$ cat src/rtl/alu_ctrl_pkg.sv
// Shared encodings for the ALU controller and its multiply/divide sequencer:
// funct fields, ALUOp classes, 4-bit ALU control words and sequencer states.
package alu_ctrl_pkg;

  localparam logic [5:0] FN_ADD   = 6'h20;
  localparam logic [5:0] FN_SUB   = 6'h22;
  localparam logic [5:0] FN_AND   = 6'h24;
  localparam logic [5:0] FN_OR    = 6'h25;
  localparam logic [5:0] FN_NOR   = 6'h27;
  localparam logic [5:0] FN_SLT   = 6'h2A;
  localparam logic [5:0] FN_MFHI  = 6'h10;
  localparam logic [5:0] FN_MFLO  = 6'h12;
  localparam logic [5:0] FN_MULT  = 6'h18;
  localparam logic [5:0] FN_MULTU = 6'h19;
  localparam logic [5:0] FN_DIV   = 6'h1A;
  localparam logic [5:0] FN_DIVU  = 6'h1B;

  localparam logic [2:0] ALUOP_MEM   = 3'b000;
  localparam logic [2:0] ALUOP_BEQ   = 3'b001;
  localparam logic [2:0] ALUOP_RTYPE = 3'b010;
  localparam logic [2:0] ALUOP_SLTI  = 3'b011;
  localparam logic [2:0] ALUOP_ORI   = 3'b100;
  localparam logic [2:0] ALUOP_ANDI  = 3'b101;

  localparam logic [3:0] CTRL_AND  = 4'b0000;
  localparam logic [3:0] CTRL_OR   = 4'b0001;
  localparam logic [3:0] CTRL_ADD  = 4'b0010;
  localparam logic [3:0] CTRL_SUB  = 4'b0110;
  localparam logic [3:0] CTRL_SLT  = 4'b0111;
  localparam logic [3:0] CTRL_MFHI = 4'b1000;
  localparam logic [3:0] CTRL_MFLO = 4'b1001;
  localparam logic [3:0] CTRL_MD   = 4'b1010;
  localparam logic [3:0] CTRL_NOR  = 4'b1100;
  localparam logic [3:0] CTRL_ILL  = 4'b1111;

  typedef enum logic [1:0] {
    ST_IDLE = 2'd0,
    ST_BUSY = 2'd1,
    ST_DONE = 2'd2
  } md_state_e;

endpackage

$ cat src/rtl/alu_md_iter.sv
// One-bit-per-step shift-add multiplier / restoring divider on operand magnitudes.
// The divider half exists only when ALU_CTRL_DIV_EN is defined.
module alu_md_iter
  import alu_ctrl_pkg::*;
#(
  parameter int WIDTH = 32
) (
  input  logic             clk_i,
  input  logic             rst_i,
`ifdef ALU_CTRL_DIV_EN
  input  logic             div_i,
`endif
  input  logic             start_i,
  input  logic             step_i,
  input  logic             last_i,
  input  logic             sgn_i,
  input  logic [WIDTH-1:0] a_i,
  input  logic [WIDTH-1:0] b_i,
  output logic [WIDTH-1:0] res_hi_o,
  output logic [WIDTH-1:0] res_lo_o
);

  logic [WIDTH-1:0] acc_hi_q, acc_hi_d, acc_lo_q, acc_lo_d, opnd_q, opnd_d;
  logic             neg_q, neg_d, rneg_q, rneg_d;
  logic [WIDTH-1:0] a_mag, b_mag, nxt_hi, nxt_lo;
  logic [WIDTH:0]   sum;
  logic [2*WIDTH-1:0] prod;
`ifdef ALU_CTRL_DIV_EN
  logic             div_q, div_d;
  logic [WIDTH:0]   shifted, trial;
`endif

  always_comb begin
    a_mag = (sgn_i && a_i[WIDTH-1]) ? -a_i : a_i;
    b_mag = (sgn_i && b_i[WIDTH-1]) ? -b_i : b_i;
    // Multiply: {carry, hi, lo} shifts right, lo holds the remaining multiplier bits.
    sum    = {1'b0, acc_hi_q} + (acc_lo_q[0] ? {1'b0, opnd_q} : '0);
    nxt_hi = sum[WIDTH:1];
    nxt_lo = {sum[0], acc_lo_q[WIDTH-1:1]};
`ifdef ALU_CTRL_DIV_EN
    shifted = {acc_hi_q, acc_lo_q[WIDTH-1]};
    trial   = shifted - {1'b0, opnd_q};
    if (div_q) begin
      if (!trial[WIDTH]) begin
        nxt_hi = trial[WIDTH-1:0];
        nxt_lo = {acc_lo_q[WIDTH-2:0], 1'b1};
      end else begin
        nxt_hi = shifted[WIDTH-1:0];
        nxt_lo = {acc_lo_q[WIDTH-2:0], 1'b0};
      end
    end
`endif
    prod     = {nxt_hi, nxt_lo};
    res_hi_o = nxt_hi;
    res_lo_o = nxt_lo;
    // Sign fix-up is applied only to the value produced by the final step.
    if (last_i) begin
`ifdef ALU_CTRL_DIV_EN
      if (div_q) begin
        res_lo_o = neg_q  ? -nxt_lo : nxt_lo;
        res_hi_o = rneg_q ? -nxt_hi : nxt_hi;
      end else if (neg_q) begin
        {res_hi_o, res_lo_o} = -prod;
      end
`else
      if (neg_q) {res_hi_o, res_lo_o} = -prod;
`endif
    end
  end

  always_comb begin
    acc_hi_d = acc_hi_q;
    acc_lo_d = acc_lo_q;
    opnd_d   = opnd_q;
    neg_d    = neg_q;
    rneg_d   = rneg_q;
`ifdef ALU_CTRL_DIV_EN
    div_d    = div_q;
`endif
    if (start_i) begin
      acc_hi_d = '0;
      neg_d    = sgn_i & (a_i[WIDTH-1] ^ b_i[WIDTH-1]);
      rneg_d   = sgn_i & a_i[WIDTH-1];
      acc_lo_d = b_mag;
      opnd_d   = a_mag;
`ifdef ALU_CTRL_DIV_EN
      div_d    = div_i;
      if (div_i) begin
        acc_lo_d = a_mag;
        opnd_d   = b_mag;
      end
`endif
    end else if (step_i) begin
      acc_hi_d = nxt_hi;
      acc_lo_d = nxt_lo;
    end
  end

  always_ff @(posedge clk_i) begin
    if (!rst_i) begin
      acc_hi_q <= '0;
      acc_lo_q <= '0;
      opnd_q   <= '0;
      neg_q    <= 1'b0;
      rneg_q   <= 1'b0;
`ifdef ALU_CTRL_DIV_EN
      div_q    <= 1'b0;
`endif
    end else begin
      acc_hi_q <= acc_hi_d;
      acc_lo_q <= acc_lo_d;
      opnd_q   <= opnd_d;
      neg_q    <= neg_d;
      rneg_q   <= rneg_d;
`ifdef ALU_CTRL_DIV_EN
      div_q    <= div_d;
`endif
    end
  end

endmodule

$ cat src/rtl/alu_ctrl_seq.sv
// ALU control decode plus HI/LO owner and multi-cycle MULT/DIV sequencer with interlock.
// DIV/DIVU are decoded and executed only when ALU_CTRL_DIV_EN is defined.
module alu_ctrl_seq
  import alu_ctrl_pkg::*;
#(
  parameter int WIDTH   = 32,
  parameter int ALUOP_W = 3
) (
  input  logic               clk_i,
  input  logic               rst_i,
  input  logic               valid_i,
  input  logic [ALUOP_W-1:0] ALUOp_i,
  input  logic [5:0]         funct_i,
  input  logic [WIDTH-1:0]   src1_i,
  input  logic [WIDTH-1:0]   src2_i,
  output logic [3:0]         ALUCtrl_o,
  output logic               illegal_o,
  output logic               stall_o,
  output logic               md_done_o,
  output logic [WIDTH-1:0]   hi_o,
  output logic [WIDTH-1:0]   lo_o,
  output logic [1:0]         state_o
);

  localparam int CW = $clog2(WIDTH) + 1;

  md_state_e        state_q, state_d;
  logic [CW-1:0]    cnt_q, cnt_d;
  logic [WIDTH-1:0] hi_q, hi_d, lo_q, lo_d, res_hi, res_lo;
  logic             is_mul, is_div, is_mf, is_md, sgn, issue, div0;
  logic             start, step, last;

  always_comb begin
    ALUCtrl_o = CTRL_ILL;
    is_mul    = 1'b0;
    is_div    = 1'b0;
    is_mf     = 1'b0;
    sgn       = 1'b0;
    case (ALUOp_i)
      ALUOP_W'(ALUOP_MEM):  ALUCtrl_o = CTRL_ADD;
      ALUOP_W'(ALUOP_BEQ):  ALUCtrl_o = CTRL_SUB;
      ALUOP_W'(ALUOP_SLTI): ALUCtrl_o = CTRL_SLT;
      ALUOP_W'(ALUOP_ORI):  ALUCtrl_o = CTRL_OR;
      ALUOP_W'(ALUOP_ANDI): ALUCtrl_o = CTRL_AND;
      ALUOP_W'(ALUOP_RTYPE): begin
        case (funct_i)
          FN_ADD:   ALUCtrl_o = CTRL_ADD;
          FN_SUB:   ALUCtrl_o = CTRL_SUB;
          FN_AND:   ALUCtrl_o = CTRL_AND;
          FN_OR:    ALUCtrl_o = CTRL_OR;
          FN_NOR:   ALUCtrl_o = CTRL_NOR;
          FN_SLT:   ALUCtrl_o = CTRL_SLT;
          FN_MFHI:  begin ALUCtrl_o = CTRL_MFHI; is_mf = 1'b1; end
          FN_MFLO:  begin ALUCtrl_o = CTRL_MFLO; is_mf = 1'b1; end
          FN_MULT:  begin ALUCtrl_o = CTRL_MD; is_mul = 1'b1; sgn = 1'b1; end
          FN_MULTU: begin ALUCtrl_o = CTRL_MD; is_mul = 1'b1; end
`ifdef ALU_CTRL_DIV_EN
          FN_DIV:   begin ALUCtrl_o = CTRL_MD; is_div = 1'b1; sgn = 1'b1; end
          FN_DIVU:  begin ALUCtrl_o = CTRL_MD; is_div = 1'b1; end
`endif
          default:  ALUCtrl_o = CTRL_ILL;
        endcase
      end
      default: ALUCtrl_o = CTRL_ILL;
    endcase
  end

  // Only md ops and HI/LO reads wait for a running sequence; everything else flows past it.
  assign is_md     = is_mul | is_div;
  assign illegal_o = valid_i & (ALUCtrl_o == CTRL_ILL);
  assign stall_o   = valid_i & (state_q == ST_BUSY) & (is_mf | is_md);
  assign issue     = valid_i & is_md & (state_q != ST_BUSY);
  assign div0      = is_div & (src2_i == '0);

  always_comb begin
    state_d = state_q;
    cnt_d   = cnt_q;
    hi_d    = hi_q;
    lo_d    = lo_q;
    start   = 1'b0;
    step    = 1'b0;
    last    = 1'b0;
    case (state_q)
      ST_BUSY: begin
        step = 1'b1;
        if (cnt_q == CW'(WIDTH - 1)) begin
          last    = 1'b1;
          hi_d    = res_hi;
          lo_d    = res_lo;
          state_d = ST_DONE;
        end else begin
          cnt_d = cnt_q + CW'(1);
        end
      end
      default: begin
        state_d = ST_IDLE;
        if (issue) begin
          cnt_d = '0;
          if (div0) begin
            hi_d    = src1_i;
            lo_d    = '1;
            state_d = ST_DONE;
          end else begin
            start   = 1'b1;
            state_d = ST_BUSY;
          end
        end
      end
    endcase
  end

  always_ff @(posedge clk_i) begin
    if (!rst_i) begin
      state_q <= ST_IDLE;
      cnt_q   <= '0;
      hi_q    <= '0;
      lo_q    <= '0;
    end else begin
      state_q <= state_d;
      cnt_q   <= cnt_d;
      hi_q    <= hi_d;
      lo_q    <= lo_d;
    end
  end

  assign md_done_o = (state_q == ST_DONE);
  assign hi_o      = hi_q;
  assign lo_o      = lo_q;
  assign state_o   = state_q;

  alu_md_iter #(.WIDTH(WIDTH)) u_md (
    .clk_i    (clk_i),
    .rst_i    (rst_i),
`ifdef ALU_CTRL_DIV_EN
    .div_i    (is_div),
`endif
    .start_i  (start),
    .step_i   (step),
    .last_i   (last),
    .sgn_i    (sgn),
    .a_i      (src1_i),
    .b_i      (src2_i),
    .res_hi_o (res_hi),
    .res_lo_o (res_lo)
  );

endmodule

$ cat config.mk
export PLATFORM = asap7
export DESIGN_NAME = alu_ctrl_seq
export DESIGN_NICKNAME = d
export VERILOG_FILES = /design/src/rtl/alu_ctrl_pkg.sv /design/src/rtl/alu_md_iter.sv /design/src/rtl/alu_ctrl_seq.sv
export SDC_FILE = /design/constraint.sdc
export NUM_CORES = 1
export LEC_CHECK = 0
export ABC_AREA = 0
export BUFFER_PORTS_ARGS = -buffer_cell BUFx2_ASAP7_75t_R
export CORE_MARGIN = 1
export CORE_UTILIZATION = 42
export CORNER = TC
export CTS_CLUSTER_SIZE = 8
export DETAILED_ROUTE_END_ITERATION = 12
export SLEW_MARGIN = 30
export SYNTH_ARGS = -nofsm -noshare
export SYNTH_HDL_FRONTEND = slang
export SYNTH_HIERARCHICAL = 1
export SYNTH_MINIMUM_KEEP_SIZE = 0
export SYNTH_SLANG_ARGS = --single-unit
export TNS_END_PERCENT = 100
$ cat constraint.sdc
# times in ps, capacitances in fF
create_clock -name clk_i -period 750 [get_ports clk_i]
set_clock_uncertainty 10 [all_clocks]
set_input_delay 112.5 -clock clk_i [delete_from_list [all_inputs] [get_ports clk_i]]
set_output_delay 112.5 -clock clk_i [all_outputs]
set_load 5 [all_outputs]
Word level (Yosys, flattened, before mapping):

Index checks and enable logic that the tools add are counted.

* register bits: 169
* input port bits: 76
* output and inout port bits: 73
* logic and storage cells: 86

* add/subtract/negate cells: 5
* equality and inequality tests: 22
* muxes and demuxes: 32
* bitwise operators: 9
* reductions and logical operators: 10

Operator list (number)
* $mux 32: 13
* $neg 32->32: 2
* $neg 64->64: 1
* $eq 6x6->1 const B: 6
* $pmux 4 s9: 1
* $add 32x33->33: 1
* $eq 6x5->1 const B: 5
* $pmux 4 s6: 1
* $mux 6: 3
* $mux 1: 12
* $add 6x1->6 const B: 1
* $and 1x1->1: 6
* $eq 3x2->1 const B: 2
* $eq 3x3->1 const B: 2
* $reduce_or 2->1: 3
* $eq 4x4->1 const B: 1
* $mux 2: 2
* $ne 2x1->1 const B: 2
* $reduce_and 2->1: 2
* $reduce_bool 2->1: 2
* $eq 3x1->1 const B: 1
* $logic_not 3->1: 1
* $eq 2x1->1 const B: 1
* $eq 2x2->1 const B: 1
* other kinds (5): 6

Logic depth before layout (Yosys ltp):

Gate-level depths: netlist (run 1).

* depth after elaboration: 9
* gate-level depth with buffers: 21
* depth with buffers taken out: 16

Cells and area by module:

Netlist (run 1), hierarchy kept.

By module, submodules not included
* alu_md_iter: times used 1, cells an instance 1365, area an instance 164.419 µm², sequential area each 28.285 µm²
* alu_ctrl_seq: times used 1, cells an instance 376, area an instance 47.093 µm², sequential area each 20.995 µm²

Worst setup path before layout (run 1):

OpenSTA, ideal clock, no wires.

* kind: reg2reg
* from: reg u_md.acc_lo_q[0]
* to: reg hi_q[29], in the netlist hi_o[29]
* library setup time: 6.8 ps
* data arrival time: 831.9 ps
* required time: 733.2 ps
* path slack: -98.7 ps
* cell stages (with the launch flop): 22
* buffers on the path: 6
* clock period less this slack: 848.7 ps
* cell sequence: DFFHQNx1 > BUFx3 > BUFx3 > BUFx3 > BUFx2 > BUFx2 > BUFx2 > NOR2x1 > FAx1 > OA21x2 > OR3x1 > AO33x2 > AND3x1 > OR5x1 > OR5x1 > OR4x1 > OR4x1 > OR4x1 > OA21x2 > XOR2x2 > OR3x1 > OA211x2

* cells in the longest elaborated chain, start to end: 7

RTL lines
* start: declaration: RTL line alu_md_iter.sv:23 `logic [WIDTH-1:0] acc_hi_q, acc_hi_d, acc_lo_q, acc_lo_d, opnd_q, opnd_d;`
* start signal: assignment: RTL line alu_md_iter.sv:111 `acc_lo_q <= acc_lo_d;`
* $mux 32 (*): RTL line alu_md_iter.sv:37 `sum = {1'b0, acc_hi_q} + (acc_lo_q[0] ? {1'b0, opnd_q} : '0);`
* $add 32x33->33 (*): RTL line alu_md_iter.sv:37
* $neg 64->64: RTL line alu_md_iter.sv:66 `if (neg_q) {res_hi_o, res_lo_o} = -prod;`
* $mux 32: RTL line alu_md_iter.sv:66
* $mux 32 (*): RTL line alu_md_iter.sv:57 `if (last_i) begin`
* via res_hi[29]: RTL line alu_ctrl_seq.sv:29 `logic [WIDTH-1:0] hi_q, hi_d, lo_q, lo_d, res_hi, res_lo;`
* $mux 32 (*): RTL line alu_ctrl_seq.sv:86 `if (cnt_q == CW'(WIDTH - 1)) begin`
* $mux 32 (*): RTL line alu_ctrl_seq.sv:83 `case (state_q)`
* end signal: assignment: RTL line alu_ctrl_seq.sv:121 `hi_q <= hi_d;`
* end: declaration: RTL line alu_ctrl_seq.sv:29

Mark *: on every way through the listed nets, which the timed path passes. The rest lies on a longest branch. The select of a mux whose other input is x is not followed.
A chain may end at the register's enable or synchronous reset.

Final worst setup path (run 1):

Ends and elaborated chain as after synthesis.

==> results of run 1 <==
[cells by family after synthesis]
kind of cell | share of synthesized area [%]
adder cells (fa/ha/maj) | 1.34
AND/OR/NAND/NOR | 27.1
AO/OA/AOI/OAI | 25.0
flip-flops | 23.3
XOR/XNOR | 14.8
buffers and inverters | 8.40
[per-stage QoR]
stage	setup slack [ps]	instance area, µm²	instances
after floorplan	0.752	212	1741
after global placement	58.6	217	1926
after detailed placement	54.1	218	1929
after CTS	49.5	226	1961
after global routing	25.5	226	1961
final	14.4	226	1961
[routing by layer]
metal / part of all wire, % / vias to the layer above
M1: - / 6228
M2: 44 / 8974
M3: 45 / 884
M4: 8.8 / 118
M5: 2.5 / 0
M6: 0 / 0
M7: 0 / -
[worst max-delay path by stage]
stage,from,endpoint,depth (start not counted)
3_5_place_dp,u_md/acc_lo_q[0],hi_o[29],16
6_report,u_md/acc_lo_q[0],hi_o[29],13
5_1_grt,u_md/acc_lo_q[0],hi_o[29],16
2_1_floorplan,u_md/acc_lo_q[0],hi_o[29],21
3_3_place_gp,u_md/acc_lo_q[0],hi_o[29],16
4_1_cts,u_md/acc_lo_q[0],hi_o[29],16
[flip-flops by register name, summed over array words and instances, names as in the netlist]
name / flops
u_md/opnd_q: 32
u_md/acc_lo_q: 32
u_md/acc_hi_q: 32
hi_o: 32
cnt_q: 6
lo_o: 32
u_md/neg_q: 1
state_o: 2
[layout by cell type (no fill, tap or decap), types with 59 or more instances in the layout]
master    synthesis  final
NOR2x1           68     68
BUFx2           114    149
OA21x2           62     62
OA211x2         157    157
OR2x2            66     66
OR3x1           143    143
DFFHQNx1        169    168
AO21x1           82     82
INVx1           157    155
XNOR2x2         133    133
XOR2x2           59     59
NAND2x1         117    117
[final cells by class]
type | count | area [µm²] | area share [%]
multi-input cells | 1276 | 144 | 63.9
well taps | 164 | 4.78 | 2.12
clock inverters | 13 | 2.60 | 1.15
clock buffers | 19 | 5.50 | 2.43
inverters | 158 | 6.97 | 3.08
flip-flops and latches | 169 | 49.3 | 21.8
repair buffers | 162 | 12.4 | 5.47
[cell usage after synthesis, types with 20 or more instances]
master	n	area, µm²
AND2x2	58	5.07
AND3x1	48	4.20
AO21x1	82	7.17
AOI21x1	32	3.73
BUFx2	114	8.31
DFFHQNx1	169	49.3
INVx1	157	6.87
MAJx2	20	2.62
NAND2x1	117	10.2
NOR2x1	68	5.95
OA211x2	157	18.3
OA21x2	62	6.33
OAI21x1	24	2.80
OR2x2	66	5.77
OR3x1	143	12.5
OR4x1	45	4.59
OR5x1	32	3.73
XNOR2x2	133	21.3
XOR2x2	59	9.46
[worst register-to-register path, stage by stage (launching register included)]
cell,delay [ps]
DFFHQNx3,83
BUFx10,48
NOR3x1,144
OR4x1,64
AO21x1,34
OR5x1,61
NAND3x1,31
XNOR2x2,48
OR3x1,35
OR4x1,52
OA21x2,32
XOR2x2,26
OR3x1,25
OA211x2,36
[power by group through the flow]
stage	combinational (W)	clock (W)	sequential, W
2_1_floorplan	0.0000294	0	0.000277
3_3_place_gp	0.0000419	0	0.000278
3_5_place_dp	0.0000421	0	0.000278
4_1_cts	0.0000422	0.000306	0.000270
5_1_grt	0.0000441	0.000316	0.000269
6_report	0.0000422	0.000304	0.000270
==> impl_metrics.py, run 1 <==
metrics = {
    "timing": {
        "fin_crit_sh_pct": 98.1,
        "drv_slew": 0,
        "final.min_clock_period_ps": 736,
        "fmax_ghz": 1.36,
        "fin_tns_setup_ps": 0,
        "finalSetupViolations": 0,
        "holdWs_ps": 48.4,
        "max_slew.worst_pin.slew_ps": 300,
        "rsz0062_at_grt": "no",
        "finalHoldViolCount": 0,
        "slew_headroom_pct": 6.12,
    },
    "pwr": {
        "power.internal_w": 0.000456,
        "power_density_nw_per_um2": 2730,
        "leakagePower_nw": 239,
        "p_sw_w": 0.000160,
        "combPwrFrac_pct": 6.8,
        "vdd_drop_max_v": 0.00160,
        "p_sw_share_pct": 25.9,
        "clkPwrFrac_pct": 49.4,
        "pwr-share-seq_pct": 43.8,
        "power.total_w": 0.000616,
    },
    "worst_setup_path": {
        "worst_ep_required_time_ps": 812,
        "critPathLaunchType": "flop",
        "regToRegStartpoint": "u_md/acc_lo_q[0]",
        "r2r_cells": 13,
        "cp_max_fo": 112,
        "path_cells": "BUFx10 -> NOR3x1 -> OR4x1 -> AO21x1 -> OR5x1 -> NAND3x1 -> XNOR2x2 -> OR3x1 -> OR4x1 -> OA21x2 -> XOR2x2 -> OR3x1 -> OA211x2",
        "rrSetupSlack_ps": 14,
        "r2r-end": "hi_o[29]",
        "slowest_stage": "DFFHQNx3",
        "cp_num_buf_inv": 1,
        "cp_top_family": "simple AND/OR/NAND/NOR gates",
        "crit_type": "flop to flop",
        "crit_arrival_ps": 798,
        "cp_slowest_stage_delay_ps": 83,
        "crit_path_end_kind": "flop",
    },
    "drt": {
        "drtPass1Iterations": 4,
        "post_drt_wl_per_cell_um": 2.60,
        "route.layer.m2.wl_mm": 2.24,
        "ant_nets": 0,
        "m3_length_mm": 2.28,
        "via_per_inst": 8.26,
        "drc": 0,
        "wl_mm": 5.10,
        "dr_wl_m4_um": 447,
        "drt_iter0_markers": 418,
        "vias": 16200,
    },
    "global_routing": {
        "track_usage_pct": 10.2,
        "grt_max_degree": 113,
        "overflow": 0,
        "grt_pass1_vias": 14100,
        "m2_usage_pct": 26.4,
        "use_m3_pct": 18.6,
        "grt_pass1_wl_mm": 7.70,
        "gr-usage-m4_pct": 2.59,
        "busiest_layer": "M2",
    },
    "die": {
        "initial_core_util_pct": 42.6,
        "fp.dieArea_um2": 597,
        "core-area_um2": 496,
        "top_level_ports": 149,
        "dieWidth_um": 24.4,
        "die_h_um": 24.4,
        "rows": 82,
    },
    "layout": {
        "final_util_pct": 45.5,
        "synthToLayoutAreaGrowth_pct": 6.85,
        "diodes": 0,
        "layout-drive-gt1-share_pct": 44.4,
        "final_nets": 1861,
        "nFillCells": 2556,
    },
    "worst_hold_path": {
        "hold_depth": 3,
        "holdPathEnd": "u_md/acc_lo_q[30]",
        "min_from": "src2_i[30]",
        "hold_path_class": "input pin to flop",
    },
    "yosys": {
        "synthCells": 1741,
        "yosysSeqAreaShare_pct": 23.3,
        "async_reset_ff_share_pct": 0,
        "netlist_area_um2": 212,
        "avgSynthCellArea_um2": 0.121,
        "ys_types": 43,
        "synth_fp_nets": 1818,
        "synth_ff_type": "DFFHQNx1",
        "yosysWarnings": 33,
        "synth-seq-cells": 169,
    },
    "run": {
        "maxCapViolations": 0,
    },
    "cts": {
        "clockBufferDepth": 2,
        "h-tree-depth": 4,
        "clkSinkCount": 169,
        "clkTransAtPathRegs_ps": 17,
        "cts_tree": "done",
        "cts_buffers": 17,
        "clock_latency_ps": 88,
        "cts-root-buf": "BUFx8",
        "hold_buffers": 0,
        "cts-resized-gates": 0,
        "cts_setup_buffers": 0,
    },
    "run_status": {
        "status": "finished clean",
    },
    "placement": {
        "place.gp.congestion": 0.596,
        "numPortBuffers": 148,
        "hpwl_mm": 3.95,
    },
}
Note: power is estimated with default switching activity, not from simulation.
==> run 2, diff against run 1 <==
- SYNTH_HIERARCHICAL: 1 -> default
- SYNTH_MINIMUM_KEEP_SIZE: 0 -> default
==> impl_metrics.py, run 2 <==
metrics = {
    "run_status": {
        "status": "finished clean",
    },
    "pwr": {
        "power_density_nw_per_um2": 3010,
        "leakagePower_nw": 233,
        "power.total_w": 0.000650,
        "vdd_drop_max_v": 0.00224,
    },
    "drt": {
        "dr_wl_m4_um": 352,
        "via_per_inst": 7.85,
        "vias": 14500,
        "drc": 0,
        "route.layer.m2.wl_mm": 2.08,
        "ant_nets": 0,
        "post_drt_wl_per_cell_um": 2.44,
        "m3_length_mm": 1.94,
        "drtPass1Iterations": 4,
        "wl_mm": 4.51,
        "drt_iter0_markers": 394,
    },
    "yosys": {
        "ys_types": 37,
        "synth_fp_nets": 1668,
        "synth_top_area_cell": "DFFHQNx1",
        "yosys-top-cells-count": "DFFHQNx1 (169), INVx1 (143), NAND2x1 (132), AO21x1 (131), OA211x2 (124)",
        "synth.top_cell.area_share_pct": 25.1,
        "async_reset_ff_share_pct": 0,
        "yosysMostFrequentCell": "DFFHQNx1",
        "netlist_area_um2": 196,
        "synth_ff_type": "DFFHQNx1",
        "yosysWarnings": 1,
        "yosysSeqAreaShare_pct": 25.1,
        "avgSynthCellArea_um2": 0.123,
        "synth_top_cells_by_area": "DFFHQNx1 (25%), XNOR2x2 (10%), OA211x2 (7.4%), XOR2x2 (6.0%), NAND2x1 (5.9%)",
        "synthCells": 1591,
        "synth-seq-cells": 169,
    },
    "placement": {
        "place.gp.congestion": 0.573,
        "hpwl_mm": 3.42,
        "dpl-instance-area_um2": 206,
        "numPortBuffers": 148,
    },
    "worst_setup_path": {
        "worst_ep_required_time_ps": 812,
        "crit_path_end_kind": "flop",
        "cp_top_family": "simple AND/OR/NAND/NOR gates",
        "crit_type": "flop to flop",
        "cp_num_buf_inv": 1,
        "crit_arrival_ps": 704,
        "cp_slowest_stage_delay_ps": 91,
        "critPathLaunchType": "flop",
        "cp_max_fo": 16,
        "slowest_stage": "DFFHQNx2",
        "path_cells": "OR3x1 -> INVx1 -> FAx1 -> OR2x2 -> MAJx2 -> OAI21x1 -> AO211x2 -> AND2x2 -> XNOR2x2 -> AND4x1 -> AND5x1 -> AND3x1 -> AND2x2 -> AO21x1 -> XNOR2x2 -> OA211x2",
    },
    "layout": {
        "mostFrequentLayoutCells": "DFFHQNx1 (168), BUFx2 (148), INVx1 (143)",
        "final_area_um2": 216,
        "layout-drive-gt1-share_pct": 45.6,
        "diodes": 0,
        "synthToLayoutAreaGrowth_pct": 9.98,
        "final_common_cell": "DFFHQNx1",
        "final_util_pct": 46.9,
        "nFillCells": 2429,
        "final_nets": 1753,
    },
    "global_routing": {
        "overflow": 0,
        "grt_pass1_vias": 12900,
        "grt_max_degree": 65,
        "track_usage_pct": 9.61,
        "grt_pass1_wl_mm": 6.90,
    },
    "timing": {
        "max_slew.worst_pin.slew_ps": 205,
        "finalSetupViolations": 0,
        "slew_headroom_pct": 36.0,
        "holdWs_ps": 49.7,
        "fin_crit_sh_pct": 85.6,
        "rsz0062_at_grt": "no",
        "fmax_ghz": 1.56,
        "final.min_clock_period_ps": 642,
        "finalHoldViolCount": 0,
        "fin_tns_setup_ps": 0,
        "drv_slew": 0,
    },
    "die": {
        "rows": 79,
        "core-area_um2": 460,
        "top_level_ports": 149,
        "dieWidth_um": 23.6,
        "die_h_um": 23.6,
        "fp.dieArea_um2": 557,
        "initial_core_util_pct": 42.7,
    },
    "cts": {
        "hold_buffers": 0,
        "h-tree-depth": 4,
        "clkSinkCount": 169,
        "cts_buffers": 17,
        "cts_tree": "done",
        "clockBufferDepth": 2,
        "clkTransAtPathRegs_ps": 15,
        "cts-root-buf": "BUFx8",
        "clock_latency_ps": 82,
        "cts_setup_buffers": 0,
        "cts-resized-gates": 0,
    },
    "run": {
        "maxCapViolations": 0,
    },
    "worst_hold_path": {
        "hold_path_class": "input pin to flop",
    },
}
==> run 2: changes by cell type in the layout (fill, tap and decap cells not counted), moves of 23 or more <==
cell	before	now
AO21x1	82	131
AND2x2	58	84
OR4x1	45	11
OR5x1	32	9
OR2x2	66	39
OR3x1	143	46
OA211x2	157	124
AND3x1	48	83
==> run 2: where the power goes <==
part | switching (W) | total (W) | leakage [nW] | internal (W)
clock network | 0.000135 | 0.000342 | 12.6 | 0.000207
registers | 0.000000719 | 0.000269 | 37.0 | 0.000269
logic | 0.0000197 | 0.0000381 | 184 | 0.0000183
==> run 2: area by class of cell <==
cell class | instances | area, µm² | area share (%)
clock buffers | 21 | 6.82 | 3.16
repair buffers | 165 | 13.0 | 6.02
multi-input cells | 1180 | 133 | 61.8
flip-flops and latches | 169 | 49.3 | 22.9
well taps | 158 | 4.61 | 2.14
inverters | 143 | 6.25 | 2.90
clock inverters | 11 | 2.36 | 1.09
==> run 2: cells by family after synthesis <==
| group | Yosys count | synth area share, % |
|---|---|---|
| AND/OR/NAND/NOR | 520 | 23.9 |
| AO/OA/AOI/OAI | 448 | 27.0 |
| buffers and inverters | 242 | 6.87 |
| XOR/XNOR | 196 | 16.0 |
| flip-flops | 169 | 25.1 |
| adder cells (fa/ha/maj) | 16 | 1.11 |
==> run 2: final timing paths <==
check / from / to / slack (ps) / cells after the start
setup / recovery: u_md.acc_lo_q[0] / hi_o[29] / 108 / 16
hold / removal: src1_i[30] / u_md.opnd_q[30] / 50 / 3
setup reg to reg: u_md.acc_lo_q[0] / hi_o[29] / 108 / 16
hold reg to reg: cnt_q[4] / cnt_q[5] / 60 / 1
==> run 2: layer usage <==
| metal | vias up | track usage, % | share of wire [%] |
|---|---|---|---|
| M4 | 104 | 1.99 | 7.8 |
| M1 | 5692 | - | - |
| M6 | 0 | 0 | 0 |
| M3 | 705 | 16.8 | 43 |
| M5 | 0 | 2.63 | 3.0 |
| M7 | - | 0 | 0 |
| M2 | 7997 | 25.8 | 46 |
==> run 2: worst register-to-register path, stage delays in order, from the launching register on <==
cell and delay [ps]:
DFFHQNx2 91, OR3x1 46, INVx1 19, FAx1 36
OR2x2 35, MAJx2 28, OAI21x1 23, AO211x2 41
AND2x2 21, XNOR2x2 32, AND4x1 46, AND5x1 52
AND3x1 38, AND2x2 29, AO21x1 22, XNOR2x2 35
OA211x2 30
==> run 2: per-stage QoR <==
| step | cells | setup WS [ps] |
|---|---|---|
| finish | 1847 | 108 |
| global route | 1847 | 91.0 |
| CTS | 1845 | 114 |
| detailed placement | 1813 | 36.3 |
| global placement | 1813 | 40.5 |
| floorplan | 1591 | 40.2 |
==> run 3, diff against run 2 <==
- BUFFER_PORTS_ARGS: -buffer_cell BUFx2_ASAP7_75t_R -> -buffer_cell BUFx4_ASAP7_75t_R
- RECOVER_POWER: default -> 25
==> impl_metrics.py, run 3 (synthesized netlist as in run 2, its figures left out) <==
metrics = {
    "cts": {
        "cts_tree": "done",
        "clkTransAtPathRegs_ps": 15,
        "h-tree-depth": 4,
        "cts_buffers": 17,
        "clockBufferDepth": 2,
        "clock_latency_ps": 81,
        "cts-resized-gates": 0,
        "hold_buffers": 0,
        "cts-root-buf": "BUFx8",
        "clkSinkCount": 169,
        "cts_setup_buffers": 0,
    },
    "timing": {
        "drv_slew": 0,
        "fin_crit_sh_pct": 85.1,
        "setup_slack_ps": 112,
        "finalSetupViolations": 0,
        "fmax_ghz": 1.57,
        "max_slew.worst_pin.slew_ps": 195,
        "holdWs_ps": 54.4,
        "final.min_clock_period_ps": 638,
        "slew_headroom_pct": 39.2,
        "finalHoldViolCount": 0,
        "fin_tns_setup_ps": 0,
        "rsz0062_at_grt": "no",
    },
    "layout": {
        "multiInputGateArea_um2": 133,
        "diodes": 0,
        "final_area_um2": 219,
        "final_common_cell": "DFFHQNx1",
        "layout-drive-gt1-share_pct": 45.6,
        "final_nets": 1753,
        "mostFrequentLayoutCells": "DFFHQNx1 (168), BUFx4 (148), INVx1 (143)",
        "seq_area_um2": 49.3,
        "final_util_pct": 47.6,
        "synthToLayoutAreaGrowth_pct": 11.5,
        "nFillCells": 2345,
    },
    "worst_setup_path": {
        "critPathLaunchType": "input pin",
        "crit_type": "input pin to flop",
        "crit_arrival_ps": 689,
        "cp_max_fo": 4,
        "worst_ep_required_time_ps": 801,
        "crit_path_end_kind": "flop",
    },
    "pwr": {
        "leakagePower_nw": 241,
        "power_density_nw_per_um2": 2850,
        "vdd_drop_max_v": 0.00229,
    },
    "drt": {
        "wl_mm": 4.51,
        "drtPass1Iterations": 4,
        "via_per_inst": 7.92,
        "drc": 0,
        "post_drt_wl_per_cell_um": 2.44,
        "route.layer.m2.wl_mm": 2.13,
        "drt_iter0_markers": 440,
        "vias": 14600,
        "ant_nets": 0,
        "m3_length_mm": 1.96,
        "dr_wl_m4_um": 299,
    },
    "global_routing": {
        "track_usage_pct": 9.60,
        "grt_pass1_vias": 12700,
        "overflow": 0,
        "grt_max_degree": 70,
        "grt_pass1_wl_mm": 6.87,
    },
    "die": {
        "core-area_um2": 460,
        "rows": 79,
        "dieWidth_um": 23.6,
        "fp.dieArea_um2": 557,
        "initial_core_util_pct": 42.7,
        "top_level_ports": 149,
        "die_h_um": 23.6,
    },
    "placement": {
        "hpwl_mm": 3.44,
        "numPortBuffers": 148,
        "detailedPlace.worstSlack_ps": 28.4,
        "place.gp.congestion": 0.580,
        "dpl-instance-area_um2": 210,
    },
    "run_status": {
        "status": "finished clean",
    },
    "run": {
        "maxCapViolations": 0,
    },
    "worst_hold_path": {
        "hold_path_class": "input pin to flop",
    },
}
-- run 3: layout make-up --
cell class | count | area share [%]
tap | 158 | 2.11
multi-input combinational | 1180 | 61.0
clock buffer | 19 | 2.66
clock inverter | 13 | 1.15
sequential | 169 | 22.5
timing repair buffer | 165 | 7.69
inverter | 143 | 2.86
-- run 3: routing by layer --
| layer | part of all wire (%) | global-route usage [%] | vias to the layer above |
|---|---|---|---|
| M2 | 47 | 26.0 | 8137 |
| M3 | 44 | 16.8 | 700 |
| M7 | 0 | 0 | - |
| M4 | 6.6 | 1.97 | 105 |
| M1 | - | - | 5691 |
| M6 | 0 | 0 | 0 |
| M5 | 2.7 | 2.34 | 2 |
-- run 3: report_power, final --
part	leakage [nW]	internal [W]	switching (W)	total, W
sequential	37.0	0.000269	0.000000698	0.000269
combinational	193	0.0000223	0.0000196	0.0000422
clock	11.2	0.000178	0.000134	0.000312
-- run 3: path summary, 6_finish.rpt --
kind	start	endpoint	slack, ps	cells past startpoint
worst max-delay path	src1_i[3]	u_md.opnd_q[31]	112	14
worst min-delay path	src1_i[30]	u_md.opnd_q[30]	54	3
worst max register to register	u_md.acc_lo_q[0]	hi_o[29]	123	14
worst min register to register	hi_o[25]	hi_o[25]	61	2
-- run 3: metrics by stage --
| step | instances | power [W] |
|---|---|---|
| 2_1_floorplan | 1591 | 0.000302 |
| 3_3_place_gp | 1813 | 0.000320 |
| 3_5_place_dp | 1813 | 0.000320 |
| 4_1_cts | 1845 | 0.000627 |
| 5_1_grt | 1847 | 0.000636 |
| 6_report | 1847 | 0.000623 |
-- run 3: worst max-delay path, stage by stage --
cell and delay, ps:
BUFx4 25, OR5x1 60, OR4x1 51, OR3x1 41, OR3x1 40, OR5x1 53, OR3x1 39, OR3x1 42
OR4x1 50, OR4x1 53, OR5x1 57, OAI21x1 15, AND4x1 32, AO21x1 17
